===== src/rtl/tl_ul_arb2.sv =====
// Two-requester TileLink-UL arbiter: round-robin A-channel grant with burst locking,
// and D-channel responses routed back by the source MSB added on the A channel.
module tl_ul_arb2 #(
    parameter int SRC_W = 2
) (
    input  logic             clock,
    input  logic             reset,

    input  logic             a0_valid,
    output logic             a0_ready,
    input  logic [2:0]       a0_opcode,
    input  logic [2:0]       a0_param,
    input  logic [2:0]       a0_size,
    input  logic [SRC_W-1:0] a0_source,
    input  logic [31:0]      a0_address,
    input  logic [3:0]       a0_mask,
    input  logic [31:0]      a0_data,

    input  logic             a1_valid,
    output logic             a1_ready,
    input  logic [2:0]       a1_opcode,
    input  logic [2:0]       a1_param,
    input  logic [2:0]       a1_size,
    input  logic [SRC_W-1:0] a1_source,
    input  logic [31:0]      a1_address,
    input  logic [3:0]       a1_mask,
    input  logic [31:0]      a1_data,

    output logic             a_valid,
    input  logic             a_ready,
    output logic [2:0]       a_opcode,
    output logic [2:0]       a_param,
    output logic [2:0]       a_size,
    output logic [SRC_W:0]   a_source,
    output logic [31:0]      a_address,
    output logic [3:0]       a_mask,
    output logic [31:0]      a_data,

    input  logic             d_valid,
    output logic             d_ready,
    input  logic [2:0]       d_opcode,
    input  logic [1:0]       d_param,
    input  logic [2:0]       d_size,
    input  logic [SRC_W:0]   d_source,
    input  logic [31:0]      d_data,
    input  logic             d_error,

    output logic             d0_valid,
    input  logic             d0_ready,
    output logic [2:0]       d0_opcode,
    output logic [1:0]       d0_param,
    output logic [2:0]       d0_size,
    output logic [SRC_W-1:0] d0_source,
    output logic [31:0]      d0_data,
    output logic             d0_error,

    output logic             d1_valid,
    input  logic             d1_ready,
    output logic [2:0]       d1_opcode,
    output logic [1:0]       d1_param,
    output logic [2:0]       d1_size,
    output logic [SRC_W-1:0] d1_source,
    output logic [31:0]      d1_data,
    output logic             d1_error
);

    typedef enum logic {IDLE, BURST} mode_e;

    mode_e      mode_q, mode_d;
    logic       lock_q, lock_d;
    logic       rr_q, rr_d;
    logic [3:0] remaining_q, remaining_d;

    logic       grant;
    logic       fire;
    logic [4:0] beats;

    // Only full/partial puts larger than one bus word span multiple beats.
    function automatic logic [4:0] calc_beats(input logic [2:0] op, input logic [2:0] sz);
        if ((op == 3'd0 || op == 3'd1) && sz > 3'd2) return 5'd1 << (sz - 3'd2);
        else return 5'd1;
    endfunction

    // NOTE: sequential state uses non-blocking assignments so every flop samples pre-edge values.
    always_ff @(posedge clock or posedge reset) begin
        if (reset) begin
            mode_q      <= IDLE;
            lock_q      <= 1'b0;
            rr_q        <= 1'b1;
            remaining_q <= 4'd0;
        end else begin
            mode_q      <= mode_d;
            lock_q      <= lock_d;
            rr_q        <= rr_d;
            remaining_q <= remaining_d;
        end
    end

    always_comb begin
        // NOTE: defaults first so no path leaves a variable unassigned and infers a latch.
        mode_d      = mode_q;
        lock_d      = lock_q;
        rr_d        = rr_q;
        remaining_d = remaining_q;
        if (fire) begin
            unique case (mode_q)
                IDLE: begin
                    if (beats > 5'd1) begin
                        mode_d      = BURST;
                        lock_d      = grant;
                        remaining_d = 4'(beats - 5'd1);
                    end else begin
                        rr_d = grant;
                    end
                end
                BURST: begin
                    remaining_d = remaining_q - 4'd1;
                    if (remaining_q == 4'd1) begin
                        mode_d = IDLE;
                        rr_d   = grant;
                    end
                end
                default: mode_d = IDLE;
            endcase
        end
    end

    // Grant never looks at a_ready, so a_valid stays free of a ready->valid path.
    always_comb begin
        grant = ~rr_q;
        if (mode_q == BURST)        grant = lock_q;
        else if (a0_valid ^ a1_valid) grant = a1_valid;
    end

    always_comb begin
        a_valid   = grant ? a1_valid   : a0_valid;
        a_opcode  = grant ? a1_opcode  : a0_opcode;
        a_param   = grant ? a1_param   : a0_param;
        a_size    = grant ? a1_size    : a0_size;
        a_source  = {grant, (grant ? a1_source : a0_source)};
        a_address = grant ? a1_address : a0_address;
        a_mask    = grant ? a1_mask    : a0_mask;
        a_data    = grant ? a1_data    : a0_data;
        a0_ready  = ~grant & a_ready;
        a1_ready  =  grant & a_ready;
        fire      = a_valid & a_ready;
        beats     = calc_beats(a_opcode, a_size);
    end

    always_comb begin
        d0_valid  = d_valid & ~d_source[SRC_W];
        d1_valid  = d_valid &  d_source[SRC_W];
        d_ready   = d_source[SRC_W] ? d1_ready : d0_ready;
        d0_opcode = d_opcode;
        d1_opcode = d_opcode;
        d0_param  = d_param;
        d1_param  = d_param;
        d0_size   = d_size;
        d1_size   = d_size;
        d0_source = d_source[SRC_W-1:0];
        d1_source = d_source[SRC_W-1:0];
        d0_data   = d_data;
        d1_data   = d_data;
        d0_error  = d_error;
        d1_error  = d_error;
    end

endmodule


===== config.mk =====
export PLATFORM = asap7
export DESIGN_NAME = tl_ul_arb2
export DESIGN_NICKNAME = d
export VERILOG_FILES = /design/src/rtl/tl_ul_arb2.sv
export SDC_FILE = /design/constraint.sdc
export NUM_CORES = 1
export LEC_CHECK = 0
export ABC_CLOCK_PERIOD_IN_PS = 200
export BUFFER_PORTS_ARGS = -buffer_cell BUFx2_ASAP7_75t_R
export CORE_AREA = 1 1 12.3 12.5
export CORNER = BC
export DETAILED_ROUTE_END_ITERATION = 7
export DIE_AREA = 0 0 13.3 13.5
export GPL_TIMING_DRIVEN = 1
export HOLD_SLACK_MARGIN = 12.0
export PLACE_DENSITY = 0.74
export REMOVE_ABC_BUFFERS = 1
export SLEW_MARGIN = 20
export SYNTH_ARGS = -nofsm -noshare
export SYNTH_HDL_FRONTEND = slang
export SYNTH_SLANG_ARGS = --single-unit

===== constraint.sdc =====
# times in ps, capacitances in fF
create_clock -name clock -period 200 [get_ports clock]
set_input_delay 10 -clock clock [delete_from_list [all_inputs] [get_ports clock]]
set_output_delay 10 -clock clock [all_outputs]
set_load 10 [all_outputs]

==> results by group, run 1 <==
Status
  – Status: finished with violations
  – Violations in the final reports: negative setup slack

Clock network
  – Maximum number of buffers from clock root to sink: 2
  – CTS tree: done
  – Worst-path clk slew: 10 ps
  – Clk Latency, worst-skew pair: 35 ps
  – Num CTS Buffers: 3
  – H-tree level count: 1
  – Clk Tree Root Cell: BUFx4
  – Clock sink count: 7

Place
  – Total of buffers placed on input and output ports: 252
  – Dpl hpwl: 1550 um
  – GPL Wtd Cong: 0.653

Drt
  – Routed length on M4: 360 um
  – Number of vias per cell: 7.00
  – Antenna Nets Post-Route: 0
  – Wire length on M3: 593 um
  – Via count: 4346
  – Detailed-route wire length per cell: 3.04 um
  – Drt first-iter violations: 155
  – WL final: 1890 um
  – M2 wire length: 392 um
  – Number of iterations in the first detailed-routing pass: 3
  – Post-detailed-route DRC marker count: 0

Setup path
  – Kind of end point of the critical path: output pin
  – Number of cells on the critical path: 7
  – Critical Path RT: 190 ps
  – Slowest cell on the critical path: DFFASRHQNx1
  – Crit path kind: register to output pin
  – Family with the most delay on the worst path: buffers and inverters
  – Delay contributed by the slowest stage of the critical path: 50 ps
  – Max Fanout on Critical Path: 41
  – Chain of cells forming the critical path: INVx4 -> BUFx3 -> NAND2x2 -> BUFx10 -> AND3x1 -> AO21x1 -> BUFx6f
  – Worst reg2reg path depth: 10
  – Arrival @ worst endpoint: 225 ps
  – Startpoint class of the critical path: register
  – Number of buffers and inverters on the critical path: 4

Timing
  – Number of failing setup endpoints in the final timing report: 87
  – Tmin final: 235 ps
  – Post-layout worst setup margin: -35.0 ps
  – Hold Vio Cnt, Final: 0
  – Count of final max-slew check failures: 0
  – Max Clock Freq: 4250 MHz
  – Worst slew slack as a fraction of its limit: 0.831
  – Least-Margin Pin Slew: 54.1 ps
  – Setup_tns: -2605 ps
  – Largest clock skew in the final design: 1.07 ps
  – Setup repair after global routing missed its margin: true
  – Final worst-path cycle share: 1.18

Pwr
  – Overall power consumption: 0.00414 W
  – Pwr/cell area: 73100 nW/um2
  – Largest vdd supply drop: 30100 uV
  – Leak pwr: 39.5 nW

Floorplan
  – Starting density of the core: 0.250
  – Die Area: 180 um2
  – Area of the core region: 127 um2
  – Width of the die: 13.3 um
  – Number of top-level pins: 382
  – Site Rows: 42
  – Height of the chip: 13.5 um

Synth
  – Cells after Synth: 349
  – Count of distinct cell types in the synthesized netlist: 30
  – Post-synthesis sequential area ratio: 0.0833
  – Mean Syn Cell Area: 0.0913 um2
  – Number of flip-flops and latches in the synthesized netlist: 7
  – Synthesis Warnings: 1
  – Cell area after synthesis: 31.9 um2

Global routing
  – Vias in the first global route: 4251
  – Global routing M4 resource utilization: 0.102
  – Pin count of the biggest net entering global routing: 45
  – GRT M2 Usage: 0.140
  – Most Crowded Layer GR: M3
  – Global-route wire length before repair: 2440 um
  – Global-route congestion overflow total: 0
  – Overall Global Routing Usage: 0.113
  – GR Layer Usage M3: 0.152

Cells and area
  – Share of layout cells above drive strength 1: 0.596
  – Antenna Cells: 0
  – NumNets Final: 748
  – Area growth from synthesis to layout: 77.5%
  – Layout filler cell count: 616

Run
  – Max Cap Violations: 0

Hold path
  – Path category of the worst min-delay check: input pin to async pin
[final timing paths]
path	from	to	slack, ps
min in group clock	a_ready	mode_q$_DFFE_PP0P_	16
max in group asynchronous	reset	remaining_q[3]$_DFFE_PP0P_	158
worst max-delay path	mode_q$_DFFE_PP0P_	a_address[3]	-35
worst min-delay path	reset	rr_q$_DFFE_PP1P_	12
worst min register to register	remaining_q[0]$_DFFE_PP0P_	remaining_q[0]$_DFFE_PP0P_	52
worst max register to register	rr_q$_DFFE_PP1P_	lock_q$_DFFE_PP0P_	-19
[kinds of logic after synthesis]
group,count (synthesis),share of synthesized area
and+or+nand+nor,115,0.323
xor gates and xnor gates,3,0.0151
AOI/OAI and AO/OA,101,0.299
DFF,7,0.0833
other,1,0.00137
buffers and inverters,122,0.278
[registers in the layout, summed over array words and instances, names as in the netlist]
| register | count |
|---|---|
| remaining_q | 4 |
| lock_q | 1 |
| rr_q | 1 |
| mode_q | 1 |
[worst reg2reg max path, stage delays in order (launching register included)]
cell         delay (ps)
DFFASRHQNx1          45
OR2x2                19
AO211x2              31
NAND2x2              13
BUFx6f               21
BUFx6f               16
INVx4                 6
BUFx6f               12
BUFx3                13
AND3x1               18
AO21x1               13
[metal layers]
metal,share of wire,vias up
M7,0.019,-
M6,0.077,24
M5,0.19,64
M4,0.19,336
M3,0.31,496
M2,0.21,1919
M1,-,1507
[what timing repair did]
item,in CTS,in global routing
resized for setup,189,69
pin swaps,4,40
endpoints found under the setup margin,87,85
hold endpoints to repair,9,0
setup buffers,1,12
hold buffers,5,0
gates cloned,0,7
[power breakdown]
group	internal, W	switching, W
Sequential	0.0000926	0.0000342
Clock	0.0000420	0.0000217
Combinational	0.00172	0.00222
Total	0.00186	0.00228
[cells in the mapped netlist]
master | instances | share of area
BUFx2 | 111 | 0.25
AO21x1 | 87 | 0.24
AND3x1 | 84 | 0.23
AND2x2 | 7 | 0.019
DFFASRHQNx1 | 7 | 0.083
INVx1 | 7 | 0.0096
NAND2x1 | 5 | 0.014
OR3x1 | 5 | 0.014
NOR2x1 | 4 | 0.011
AND4x1 | 3 | 0.0096
OA21x2 | 3 | 0.0096
XNOR2x2 | 3 | 0.015
AOI211x1 | 2 | 0.011
AOI21x1 | 2 | 0.0073
BUFx6f | 2 | 0.0092
NAND2x2 | 2 | 0.0092
OR2x2 | 2 | 0.0055
AND5x1 | 1 | 0.0037
AO211x2 | 1 | 0.0073
AO221x1 | 1 | 0.0046
AO22x1 | 1 | 0.0041
AO32x1 | 1 | 0.0037
AOI22x1 | 1 | 0.0046
INVx3 | 1 | 0.0023
INVx4 | 1 | 0.0027
OA211x2 | 1 | 0.0037
OA22x2 | 1 | 0.0046
OR4x1 | 1 | 0.0032
OR5x1 | 1 | 0.0037
TIEHIx1 | 1 | 0.0014
[placed cells by master (no fill, tap or decap), types with 6 or more instances in the layout]
master,instances
DFFASRHQNx1,7
INVx1,7
BUFx12f,7
BUFx6f,73
TIEHIx1,7
AND2x2,6
AND3x1,84
BUFx2,176
BUFx4f,17
BUFx3,14
AO21x1,86
[through the flow]
step           worst slack, ps  hold slack, ps  cells   util  area, um2
2_1_floorplan             -198            7.39    242      -       23.7
4_1_cts                  -32.0            12.9    602  0.408       52.0
3_5_place_dp             -7.60            19.4    592  0.365       46.5
6_report                 -35.0            11.6    621  0.444       56.6
5_1_grt                  -38.6            14.2    621  0.444       56.6
3_3_place_gp             -3.84            19.2    592  0.365       46.5
[final cells by class]
cell class	instances	area [um2]	share of cell area
well taps	84	2.45	0.0433
flip-flops and latches	7	2.65	0.0469
clock buffers	4	0.379	0.00670
tie cells	7	0.306	0.00541
multi-input cells	219	20.5	0.362
repair buffers	291	29.8	0.527
inverters	9	0.481	0.00851
No activity file was read; power rests on OpenSTA's default activity.
==> inputs of run 2 (changes only) <==
- CORE_AREA: 1 1 12.3 12.5 -> unset
- CORE_MARGIN: unset -> 2
- CORE_UTILIZATION: unset -> 29
- DIE_AREA: 0 0 13.3 13.5 -> unset
- PLACE_DENSITY: 0.74 -> 0.83
==> results by group, run 2 (synthesis results as in run 1) <==
Timing
  – Count of final max-slew check failures: 0
  – Final worst-path cycle share: 1.15
  – Largest clock skew in the final design: 1.33 ps
  – Least-Margin Pin Slew: 58.5 ps
  – Worst slew slack as a fraction of its limit: 0.817
  – Hold Vio Cnt, Final: 0
  – Setup_tns: -1894 ps
  – Max Clock Freq: 4350 MHz
  – Number of failing setup endpoints in the final timing report: 88
  – Tmin final: 230 ps
  – Setup repair after global routing missed its margin: true
  – Post-layout worst setup margin: -29.9 ps

Drt
  – Antenna Nets Post-Route: 0
  – Detailed-route wire length per cell: 3.35 um
  – Via count: 4168
  – Number of iterations in the first detailed-routing pass: 4
  – Number of vias per cell: 6.92
  – Post-detailed-route DRC marker count: 0
  – WL final: 2010 um
  – Drt first-iter violations: 173

Setup path
  – Worst reg2reg path depth: 8
  – Max Fanout on Critical Path: 43
  – Startpoint class of the critical path: register
  – Family with the most delay on the worst path: compound AO/OA/AOI/OAI gates
  – Crit path kind: register to output pin
  – Arrival @ worst endpoint: 220 ps
  – Reg2reg start: mode_q$_DFFE_PP0P_
  – Delay contributed by the slowest stage of the critical path: 45 ps
  – Kind of end point of the critical path: output pin
  – Endpoint of the worst register-to-register path: remaining_q[1]$_DFFE_PP0P_
  – Slowest cell on the critical path: DFFASRHQNx1
  – Number of buffers and inverters on the critical path: 2
  – Worst reg-to-reg setup slack: -9 ps
  – Critical Path RT: 190 ps
  – Chain of cells forming the critical path: OR2x2 -> AO211x2 -> NAND2x2 -> BUFx12f -> AO21x1 -> BUFx4f

Cells and area
  – Max reg flops: 4
  – Antenna Cells: 0
  – Most common cell after layout, fill and taps aside: BUFx2
  – Post-layout instance count excluding filler cells: 602
  – Layout filler cell count: 516
  – Share of layout cells above drive strength 1: 0.586
  – NumNets Final: 737
  – Register name with the most flops: remaining_q
  – Commonest cells after routing, fill and taps aside: 177 x BUFx2, 87 x AO21x1, 84 x AND3x1
  – Area growth from synthesis to layout: 68.3%

Global routing
  – Pin count of the biggest net entering global routing: 44
  – Vias in the first global route: 4082
  – Global-route wire length before repair: 2650 um
  – Global-route congestion overflow total: 0
  – Overall Global Routing Usage: 0.105

Clock network
  – Clk Tree Root Cell: BUFx2
  – Maximum number of buffers from clock root to sink: 2
  – Worst-path clk slew: 11 ps
  – Num CTS Buffers: 3
  – H-tree level count: 1
  – Clock sink count: 7
  – CTS tree: done
  – Clk Latency, worst-skew pair: 28 ps

Pwr
  – Largest vdd supply drop: 20800 uV
  – Leak pwr: 36.2 nW
  – Overall power consumption: 0.00389 W
  – Pwr/cell area: 72500 nW/um2

Status
  – Violations in the final reports: negative setup slack
  – Status: finished with violations

Hold path
  – Path category of the worst min-delay check: input pin to async pin

Place
  – Total of buffers placed on input and output ports: 252
  – Dpl cells: 585
  – Dpl hpwl: 1720 um
  – GPL Wtd Cong: 0.657

Floorplan
  – Number of top-level pins: 382
  – Starting density of the core: 0.298
  – Area of the core region: 107 um2
  – Width of the die: 14.5 um
  – Site Rows: 38
  – Height of the chip: 14.5 um
  – Die Area: 210 um2

Run
  – Max Cap Violations: 0
## run 2: cell types whose count changed in the layout (fill, tap and decap cells not counted), sizes merged
cell  delta
BUF     -11
## run 2: repair_timing
| item | in CTS | in global routing |
|---|---|---|
| setup buffers | 2 | 10 |
| pin swaps | 5 | 32 |
| hold buffers | 3 | 0 |
| endpoints found under the setup margin | 88 | 89 |
| resized for setup | 106 | 134 |
| hold endpoints to repair | 9 | 0 |
## run 2: stage by stage
| stage | cell area (um2) | util | hold WS [ps] | worst slack [ps] |
|---|---|---|---|---|
| 3_5_place_dp | 46.1 | 0.431 | 19.0 | -7.60 |
| 4_1_cts | 48.9 | 0.458 | 14.6 | -23.3 |
| 5_1_grt | 53.6 | 0.501 | 13.9 | -34.7 |
| 2_1_floorplan | 23.7 | - | 7.39 | -198 |
| 6_report | 53.6 | 0.501 | 14.2 | -29.9 |
| 3_3_place_gp | 46.1 | 0.431 | 18.3 | -3.64 |
## run 2: final cells by class
| cell class | count | area, um2 | share of cell area |
|---|---|---|---|
| timing repair buffer | 280 | 27.2 | 0.508 |
| multi-input combinational | 219 | 20.4 | 0.381 |
| sequential | 7 | 2.65 | 0.0495 |
| tap | 76 | 2.22 | 0.0413 |
| inverter | 9 | 0.481 | 0.00897 |
| tie | 7 | 0.306 | 0.00571 |
| clock buffer | 4 | 0.292 | 0.00544 |
## run 2: tightest hold or removal path, stage by stage
cell and delay (ps):
BUFx2 10, BUFx2 12, BUFx2 12, INVx1 20
## run 2: worst max path at each step
stage	from	end	depth (start not counted)
CTS	rr_q$_DFFE_PP1P_	a_address[26]	6
finish	rr_q$_DFFE_PP1P_	a_data[6]	6
detailed placement	rr_q$_DFFE_PP1P_	remaining_q[1]$_DFFE_PP0P_	6
floorplan	mode_q$_DFFE_PP0P_	remaining_q[3]$_DFFE_PP0P_	6
global placement	rr_q$_DFFE_PP1P_	remaining_q[1]$_DFFE_PP0P_	6
global route	rr_q$_DFFE_PP1P_	a_data[6]	6
## run 2: metal layers
layer | GRT usage | part of all wire | vias up | wire (um)
M1 | - | - | 1485 | -
M2 | 0.131 | 0.22 | 1873 | 439
M3 | 0.123 | 0.28 | 484 | 559
M4 | 0.177 | 0.30 | 262 | 610
M5 | 0.0839 | 0.15 | 54 | 307
M6 | 0.0504 | 0.047 | 10 | 94
M7 | 0.00109 | 0.00099 | - | 2
## run 2: power by group
part,total [W],internal [W],switching [W],leakage (nW)
sequential,0.000125,0.0000925,0.0000329,0.847
combinational,0.00371,0.00154,0.00218,35.1
clock,0.0000465,0.0000263,0.0000202,0.174
